[src/rtl/tty_pkg.sv]
// Shared types and register map for the tty port controller.
package tty_pkg;

  typedef enum logic [2:0] {
    R_IDLE, R_SETTLE, R_CAPTURE, R_ACK, R_GAP
  } rx_state_t;

  typedef enum logic [1:0] {
    T_IDLE, T_WAIT, T_SETUP, T_STROBE
  } tx_state_t;

  localparam logic [1:0] A_RXDATA = 2'd0;
  localparam logic [1:0] A_STATUS = 2'd1;
  localparam logic [1:0] A_TXDATA = 2'd2;
  localparam logic [1:0] A_CTRL   = 2'd3;

  localparam int S_DTR     = 0;
  localparam int S_TX_BUSY = 1;
  localparam int S_TX_OVR  = 2;
  localparam int S_RX_OVR  = 3;

endpackage

[src/rtl/tty_rx_fifo.sv]
// Small receive FIFO; count is one bit wider than the pointers so full never aliases empty.
module tty_rx_fifo #(
  parameter int DEPTH = 4,
  parameter int WIDTH = 8
) (
  input  logic                       clk,
  input  logic                       rst_n,
  input  logic                       push,
  input  logic [WIDTH-1:0]           din,
  input  logic                       pop,
  output logic [WIDTH-1:0]           dout,
  output logic                       full,
  output logic                       empty,
  output logic [$clog2(DEPTH):0]     count
);

  localparam int AW = $clog2(DEPTH);
  localparam int CW = AW + 1;

  logic [WIDTH-1:0] mem [DEPTH];
  logic [AW-1:0]    wr_ptr;
  logic [AW-1:0]    rd_ptr;
  logic             push_ok;
  logic             pop_ok;

  assign full    = (count == CW'(DEPTH));
  assign empty   = (count == '0);
  assign push_ok = push & ~full;
  assign pop_ok  = pop & ~empty;
  assign dout    = mem[rd_ptr];

  always_ff @(posedge clk) begin
    if (push_ok) mem[wr_ptr] <= din;
  end

  always_ff @(posedge clk or negedge rst_n) begin
    if (!rst_n) begin
      wr_ptr <= '0;
      rd_ptr <= '0;
      count  <= '0;
    end else begin
      if (push_ok) wr_ptr <= wr_ptr + AW'(1);
      if (pop_ok)  rd_ptr <= rd_ptr + AW'(1);
      case ({push_ok, pop_ok})
        2'b10:   count <= count + CW'(1);
        2'b01:   count <= count - CW'(1);
        default: count <= count;
      endcase
    end
  end

endmodule

[src/rtl/tty_port_ctrl.sv]
// Memory-mapped tty port: receive/transmit handshakes, RX FIFO and CPU register decode.
module tty_port_ctrl
  import tty_pkg::*;
#(
  parameter int FIFO_DEPTH    = 4,
  parameter int SETTLE_CYCLES = 10,
  parameter int STROBE_CYCLES = 2
) (
  input  logic       clk,
  input  logic       rst_n,
  input  logic       cs,
  input  logic       we,
  input  logic [1:0] addr,
  input  logic [7:0] wdata,
  output logic [7:0] rdata,
  output logic       irq,
  input  logic [7:0] tty_td,
  input  logic       tty_rts,
  output logic       tty_cts,
  output logic [7:0] tty_rd,
  output logic       tty_dsr,
  input  logic       tty_dtr
);

  localparam int CNT_MAX = (SETTLE_CYCLES > STROBE_CYCLES) ? SETTLE_CYCLES : STROBE_CYCLES;
  localparam int CNT_W   = $clog2(CNT_MAX + 1);
  localparam logic [CNT_W-1:0] SETTLE_LAST = CNT_W'(SETTLE_CYCLES - 1);
  localparam logic [CNT_W-1:0] STROBE_LAST = CNT_W'(STROBE_CYCLES - 1);

  rx_state_t rx_state, rx_next;
  tx_state_t tx_state, tx_next;
  logic [CNT_W-1:0] rx_cnt, rx_cnt_d, tx_cnt, tx_cnt_d;
  logic rts_meta, rts_s, dtr_meta, dtr_s;
  logic rx_ie, tx_ie, rx_ovr, tx_ovr;
  logic fifo_push, fifo_pop, rx_full, rx_empty;
  logic [7:0] rx_head;
  logic [$clog2(FIFO_DEPTH):0] rx_count;
  logic rd_en, wr_en, rx_udr, tx_wr, ctrl_wr, tx_busy;

  // Two-flop synchronisers for the asynchronous terminal handshake lines
  always_ff @(posedge clk or negedge rst_n) begin
    if (!rst_n) begin
      {rts_meta, rts_s, dtr_meta, dtr_s} <= '0;
    end else begin
      rts_meta <= tty_rts;
      rts_s    <= rts_meta;
      dtr_meta <= tty_dtr;
      dtr_s    <= dtr_meta;
    end
  end

  assign rd_en    = cs & ~we;
  assign wr_en    = cs & we;
  assign fifo_pop = rd_en & (addr == A_RXDATA) & ~rx_empty;
  assign rx_udr   = rd_en & (addr == A_RXDATA) & rx_empty;
  assign tx_wr    = wr_en & (addr == A_TXDATA);
  assign ctrl_wr  = wr_en & (addr == A_CTRL);
  assign tx_busy  = (tx_state != T_IDLE);
  assign tty_cts  = (rx_state == R_ACK);
  assign tty_dsr  = (tx_state == T_STROBE);
  assign irq      = (rx_ie & ~rx_empty) | (tx_ie & ~tx_busy);

  tty_rx_fifo #(.DEPTH(FIFO_DEPTH), .WIDTH(8)) u_fifo (
    .clk(clk), .rst_n(rst_n), .push(fifo_push), .din(tty_td), .pop(fifo_pop),
    .dout(rx_head), .full(rx_full), .empty(rx_empty), .count(rx_count)
  );

  always_ff @(posedge clk or negedge rst_n) begin
    if (!rst_n) begin
      rx_state <= R_IDLE;
      tx_state <= T_IDLE;
      rx_cnt   <= '0;
      tx_cnt   <= '0;
    end else begin
      rx_state <= rx_next;
      tx_state <= tx_next;
      rx_cnt   <= rx_cnt_d;
      tx_cnt   <= tx_cnt_d;
    end
  end

  // No new receive starts while the FIFO is full, which holds the terminal off
  always_comb begin
    rx_next   = rx_state;
    rx_cnt_d  = rx_cnt;
    fifo_push = 1'b0;
    case (rx_state)
      R_IDLE:    if (rts_s && !rx_full) begin rx_next = R_SETTLE; rx_cnt_d = '0; end
      R_SETTLE:  if (!rts_s) rx_next = R_IDLE;
                 else if (rx_cnt == SETTLE_LAST) rx_next = R_CAPTURE;
                 else rx_cnt_d = rx_cnt + CNT_W'(1);
      R_CAPTURE: begin fifo_push = 1'b1; rx_next = R_ACK; rx_cnt_d = '0; end
      R_ACK:     if (rx_cnt == STROBE_LAST) begin rx_next = R_GAP; rx_cnt_d = '0; end
                 else rx_cnt_d = rx_cnt + CNT_W'(1);
      R_GAP:     if (rx_cnt == SETTLE_LAST) rx_next = R_IDLE;
                 else rx_cnt_d = rx_cnt + CNT_W'(1);
      default:   rx_next = R_IDLE;
    endcase
  end

  always_comb begin
    tx_next  = tx_state;
    tx_cnt_d = tx_cnt;
    case (tx_state)
      T_IDLE:   if (tx_wr) tx_next = T_WAIT;
      T_WAIT:   if (dtr_s) tx_next = T_SETUP;
      T_SETUP:  begin tx_next = T_STROBE; tx_cnt_d = '0; end
      T_STROBE: if (tx_cnt == STROBE_LAST) tx_next = T_IDLE;
                else tx_cnt_d = tx_cnt + CNT_W'(1);
      default:  tx_next = T_IDLE;
    endcase
  end

  always_ff @(posedge clk or negedge rst_n) begin
    if (!rst_n) begin
      tty_rd <= 8'h00;
      rx_ie  <= 1'b0;
      tx_ie  <= 1'b0;
      rx_ovr <= 1'b0;
      tx_ovr <= 1'b0;
    end else begin
      if (tx_wr && !tx_busy) tty_rd <= wdata;
      if (ctrl_wr) begin
        rx_ie <= wdata[0];
        tx_ie <= wdata[1];
      end
      if (ctrl_wr && wdata[7]) rx_ovr <= 1'b0;
      else if (rx_udr)         rx_ovr <= 1'b1;
      if (ctrl_wr && wdata[7])  tx_ovr <= 1'b0;
      else if (tx_wr && tx_busy) tx_ovr <= 1'b1;
    end
  end

  always_comb begin
    rdata = 8'h00;
    if (rd_en) begin
      case (addr)
        A_RXDATA: rdata = rx_empty ? 8'h00 : rx_head;
        A_STATUS: rdata = {4'(rx_count), rx_ovr, tx_ovr, tx_busy, dtr_s};
        A_CTRL:   rdata = {6'b0, tx_ie, rx_ie};
        default:  rdata = 8'h00;
      endcase
    end
  end

endmodule

[config.mk]
export PLATFORM = asap7
export DESIGN_NAME = tty_port_ctrl
export DESIGN_NICKNAME = d
export VERILOG_FILES = /design/src/rtl/tty_pkg.sv /design/src/rtl/tty_rx_fifo.sv /design/src/rtl/tty_port_ctrl.sv
export SDC_FILE = /design/constraint.sdc
export NUM_CORES = 1
export LEC_CHECK = 0
export BUFFER_PORTS_ARGS = -buffer_cell BUFx2_ASAP7_75t_R
export CAP_MARGIN = 20
export CELL_PAD_IN_SITES_DETAIL_PLACEMENT = 1
export CELL_PAD_IN_SITES_GLOBAL_PLACEMENT = 2
export CORE_UTILIZATION = 35
export CORNER = BC
export CTS_BUF_LIST = BUFx2_ASAP7_75t_R BUFx4_ASAP7_75t_R BUFx8_ASAP7_75t_R
export DETAILED_ROUTE_END_ITERATION = 8
export PLACE_DENSITY_LB_ADDON = 0.1
export SETUP_SLACK_MARGIN = 30.0
export SLEW_MARGIN = 0
export SYNTH_ARGS = -nofsm -noshare
export SYNTH_HDL_FRONTEND = slang
export SYNTH_SLANG_ARGS = --single-unit
[constraint.sdc]
# times in ps, capacitances in fF
create_clock -name clk -period 422 [get_ports clk]
set_input_delay 21.1 -clock clk [delete_from_list [all_inputs] [get_ports clk]]
set_output_delay 21.1 -clock clk [all_outputs]
set_load 1 [all_outputs]
---- Word level (Yosys, flattened, before mapping) ----
Memory sizes are Yosys's and may differ from the RTL's.
Index checks and enable logic that the tools add are counted.
operators by class
  add/sub/neg operators ................... 6
  eq/ne operators ......................... 25
  mux-type cells .......................... 28
  bitwise logic cells ..................... 16
  reduce and logical (&&, ||, !) cells .... 20
operators by type and width
  kind                   count
  $pmux W8 S3            1
  $mux W4                5
  $pmux W4 S5            1
  $mux W8                2
  $mux W3                5
  $pmux W3 S5            1
  $ne A2 B2 Y1 const B   6
  $and A1 B1 Y1          11
  $eq A2 B2 Y1 const B   5
  $reduce_bool A2 Y1     5
  $add A4 B1 Y4 const B  2
  $eq A4 B1 Y1 const B   2
  $pmux W2 S4            1
  $pmux W4 S2            1
  $mux W1                7
  $eq A2 B1 Y1 const B   3
  $eq A3 B2 Y1 const B   2
  $eq A3 B3 Y1 const B   2
  $logic_not A3 Y1       2
  $mux W2                3
  $pmux W3 S2            1
  $reduce_and A3 Y1      2
  $reduce_bool A5 Y1     1
  $add A2 B1 Y2 const B  2
  13 further kinds       22
word-level totals
  bits in registers ....................... 36
  RAM bits ................................ 32
  bits of input ports ..................... 24
  output and inout port bits .............. 19
  word-level logic and storage cells ...... 112
  memories ................................ 1
memories
  name        words  bits a word  read ports  clocked after Yosys merged registers in  wr ports  RTL line           text
  u_fifo.mem  4      8            1           0                                        1         tty_rx_fifo.sv:20  logic [WIDTH-1:0] mem [DEPTH];

---- Longest topological paths before layout ----
  depth after elaboration ................. 7
  gate-level depth with buffers ........... 7

---- By module ----
Synthesis repeated with hierarchy kept, for this count alone.
second synthesis, totals
  cells, all modules ...................... 388
  area total of the unflattened synthesis .. 52.532 µm²
modules (own cells, without submodules)
  module         instances  cells an instance  area an instance (µm²)  seq. area each (µm²)
  tty_rx_fifo    1          211                27.994                  11.985
  tty_port_ctrl  1          177                24.538                  10.993

---- Worst setup path after synthesis ----
No wires, ideal clock.
  path kind ............................... reg2reg
  start point ............................. reg rx_state[2]
  end point ............................... mem u_fifo.mem[2][5]
  arrival ................................. 168.4 ps
  setup slack ............................. 238.6 ps
  stages on the path, launching flop included .. 8
  period minus slack after synthesis ...... 183.4 ps
  cells stage by stage .................... DFFASRHQNx1 NAND2x2 AOI211x1 AND3x1 BUFx6f BUFx12f NOR2x1 AO21x2
on the way
  longest elaborated chain between the ends .. 5
ends and longest elaborated chain
  element                        RTL line             text
  start, declared                tty_port_ctrl.sv:30  rx_state_t rx_state, rx_next;
  start signal, assigned         tty_port_ctrl.sv:75  rx_state <= rx_next;
  $eq A3 B2 Y1                   tty_port_ctrl.sv:87  case (rx_state)
  $mux W1                        tty_port_ctrl.sv:87
  $and A1 B1 Y1                  tty_rx_fifo.sv:28    assign push_ok = push & ~full;
  $mux W1                        tty_rx_fifo.sv:33    if (push_ok) mem[wr_ptr] <= din;
  $mux W1 (not written as such)  tty_rx_fifo.sv:33
  end, declared                  tty_rx_fifo.sv:20
Every way passes these cells.

---- Worst setup path after layout ----
  start point ............................. reg u_fifo.rd_ptr[0]
  end point ............................... out rdata[4]
on the way
  longest elaborated chain between the ends .. 4
ends and longest elaborated chain
  element                 RTL line              text
  start, declared         tty_rx_fifo.sv:22     logic [AW-1:0] rd_ptr;
  start signal, assigned  tty_rx_fifo.sv:43     if (pop_ok) rd_ptr <= rd_ptr + AW'(1);
  $mem_v2 Z4 W8           n/a
  $mux W8                 tty_port_ctrl.sv:138  A_RXDATA: rdata = rx_empty ? 8'h00 : rx_head;
  $pmux W8 S3             tty_port_ctrl.sv:137  case (addr)
  $mux W8                 tty_port_ctrl.sv:136  if (rd_en) begin
  end, declared           tty_port_ctrl.sv:15   output logic [7:0] rdata,
Every way passes these cells.

==> flow_summary.yaml <==
floorplanning:
  num_rows: 44
  fp.coreArea_um2: 144
  fp.dieW_um: 14.2
  dieArea_um2: 200
  num_io_pins: 43
  floorplan.die.height_um: 14.2
  initial_core_util_pct: 36.0
setup_path:
  chain_of_cells_forming_the_critical_path: "NOR2x1 > AO21x1 > AO21x1 > AO32x1 > AND2x2 > BUFx2"
  critPathMaxFanout: 31
  worst_path_dominant_cell_family: "flip-flops"
  cp_data_arrival_time_ps: 292
  setup.worst_path.class: "reg2out"
  cp.buffers_inverters: 1
  reg2regPathDepth: 5
  ff2ff_setup_slack_ps: 177
  cp_peak_stage_delay_ps: 118
  startpoint_type: "flop"
  reg2reg_to: "u_fifo.mem[2][6]$_DFFE_PP_"
  critical_path.reg2reg.startpoint: "rx_state[0]$_DFFE_PN0P_"
  worst-endpoint-required_ps: 401
  critPathCaptureType: "primary output"
  crit_top_cell: "AO21x1_ASAP7_75t_R"
  timing.critical_path.slowest_stage_cell: "DFFASRHQNx1_ASAP7_75t_R"
yosys:
  netlist_area_um2: 51.7
  syn_avg_cell_area_um2: 0.134
  synth_area_leaders: "DFFASRHQNx1_ASAP7_75t_R 26%, DFFHQNx1_ASAP7_75t_R 18%, AO21x1_ASAP7_75t_R 9.6%"
  synthDominantAreaCellType: "DFFASRHQNx1_ASAP7_75t_R"
  synth-seq-area-share_pct: 44.4
  synth_cell_type_count: 39
  synth_flop_cell: "DFFASRHQNx1_ASAP7_75t_R"
  ys_warn_count: 1
  synth_top_area_share_pct: 26.4
  ys_async_sr_fraction_pct: 52.9
  synth_cells: 387
  ys_ff_latch: 68
clock_network:
  ctsHtreeMaxLevel: 3
  cts_root_buf: "BUFx4_ASAP7_75t_R"
  cts_max_path_buffers: 2
  cts_made_buffers: 9
  clk_pin_slew_ps: 17
  tritoncts_num_sinks: 68
  worst_skew_pair.late_latency_ps: 48
  post_cts.resized_instances: 0
  cts_tree: "built"
global_routing:
  first_global_vias: 3621
  grtUsageTotal_pct: 6.67
  grt_first_pass_wirelength_um: 1680
  total_global_routing_overflow: 0
  grt_max_degree: 37
drt:
  finalWirelength_um: 1030
  wl_per_cell_um: 1.75
  drt_drc_violations_left: 0
  post_drt_via_cell_ratio: 6.27
  dr.first_iter.drc_count: 108
  ant_nets: 0
  detailroute.via_count: 3667
  dr.pass1.iters: 3
timing:
  timing.final.crit_share_pct: 74.1
  worst_hold_margin_ps: -1.29
  setup_slack_ps: 109
  final-hold-violation-count: 2
  relSlewSlack_pct: 38.0
  fin_setup_tns_ps: 0
  slew_viol_final: 0
  worst_pin_slew_ps: 198
  clock_skew_ps: 3.30
  setup_repair_after_global_routing_missed_its_margin: "false"
  final_period_minus_worst_setup_slack_ps: 313
  setup_viol: 0
  max_clock_freq_mhz: 3200
power:
  powerDensity_nw_per_um2: 19600
  fin_total_pwr_uw: 1190
  leakagePower_uw: 0.0314
  worst_ir_drop_vdd_uv: 2800
run_status:
  failed_checks: "negative hold slack"
  outcome: "finished, violations left"
finish:
  final_nets: 516
  final_instance_area_um2: 60.8
  final_common_cell: "BUFx2_ASAP7_75t_R"
  antenna-diode-count: 0
  final_layout_size_suffix_gt1_share_pct: 34.2
  commonest_cells_after_routing_fill_and_taps_aside: "79 x BUFx2_ASAP7_75t_R, 57 x AO21x1_ASAP7_75t_R, 55 x INVx1_ASAP7_75t_R, 40 x NOR2x1_ASAP7_75t_R"
  layout-area-overhead-vs-synth_pct: 17.6
placement:
  post_placement_setup_slack_ps: 163
  gp_routability_congestion: 0.537
  placed_cell_area_um2: 56.7
  detailedPlacementHpwl_um: 748
  io_buffer_count: 42
job:
  drv.max_cap_violation_count: 0
min_path:
  hold_class: "in2async"
[final cells by class]
class / count / area [µm²]
Sequential cell: 68 / 23.0
Tie cell: 36 / 1.57
Tap cell: 88 / 2.57
Fill cell: 947 / 82.9
Clock buffer: 11 / 1.09
Inverter: 57 / 2.54
Multi-Input combinational cell: 242 / 24.0
Clock inverter: 5 / 0.350
Timing Repair Buffer: 78 / 5.69
[where the power goes]
group          switching (µW)  internal (µW)
combinational             235            290
sequential                115            397
clock                    88.7           64.6
total                     438            752
[metrics by stage]
step / util [%] / hold WS [ps] / cells
final: 42.3 / -1.29 / 585
after global routing: 42.3 / 0.267 / 585
after CTS: 42.1 / 0.351 / 581
after detailed placement: 39.5 / 22.2 / 533
after global placement: 39.5 / 22.1 / 533
after floorplan: - / 4.20 / 422
[Yosys cell counts, drive strengths merged (6+ instances only)]
library cell  instances
NOR2                 40
OA211                17
AND3                 13
OA21                 15
XNOR2                 6
AO32                 10
AO21                 62
AND4                  8
BUF                  19
AND2                 19
DFFHQN               32
INV                  57
OR4                   6
NAND2                19
DFFASRHQN            36
OR3                   6
[layer usage]
layer | wire, µm | up-vias | GRT usage, %
M7 | 0 | - | 0
M6 | 0 | 0 | 0
M5 | 44 | 0 | 2.65
M4 | 48 | 45 | 2.03
M3 | 501 | 119 | 13.1
M2 | 431 | 2028 | 14.9
M1 | - | 1475 | -
[cells by family after synthesis]
| group | Yosys count | share of synthesized area, % |
|---|---|---|
| xor gates and xnor gates | 6 | 1.92 |
| and+or+nand+nor | 117 | 20.9 |
| DFF | 68 | 44.4 |
| AOI/OAI and AO/OA | 119 | 23.6 |
| other | 1 | 0.0846 |
| buffers and inverters | 76 | 9.05 |
[worst max-delay path by stage]
stage	start	endpoint	slack [ps]	depth (start not counted)
final	u_fifo.rd_ptr[0]$_DFFE_PN0P_	rdata[4]	109	6
after global routing	u_fifo.rd_ptr[0]$_DFFE_PN0P_	rdata[3]	97	6
after CTS	u_fifo.rd_ptr[0]$_DFFE_PN0P_	rdata[4]	111	6
after detailed placement	u_fifo.rd_ptr[0]$_DFFE_PN0P_	rdata[3]	163	6
after global placement	u_fifo.rd_ptr[0]$_DFFE_PN0P_	rdata[3]	165	6
after floorplan	rx_state[2]$_DFFE_PN0P_	u_fifo.mem[2][5]$_DFFE_PP_	239	7
[sequential cells by signal (all words and copies together) (netlist names), 2 cells and up]
name	count
tx_cnt	4
u_fifo.count	3
tx_state	2
u_fifo.rd_ptr	2
u_fifo.wr_ptr	2
u_fifo.mem	32
tty_rd	8
rx_state	3
rx_cnt	4
[timing repair]
action,4_1_cts,5_1_grt
hold buffers,32,4
setup buffers,0,0
hold endpoints to repair,43,9
(Power assumes the default switching activity.)
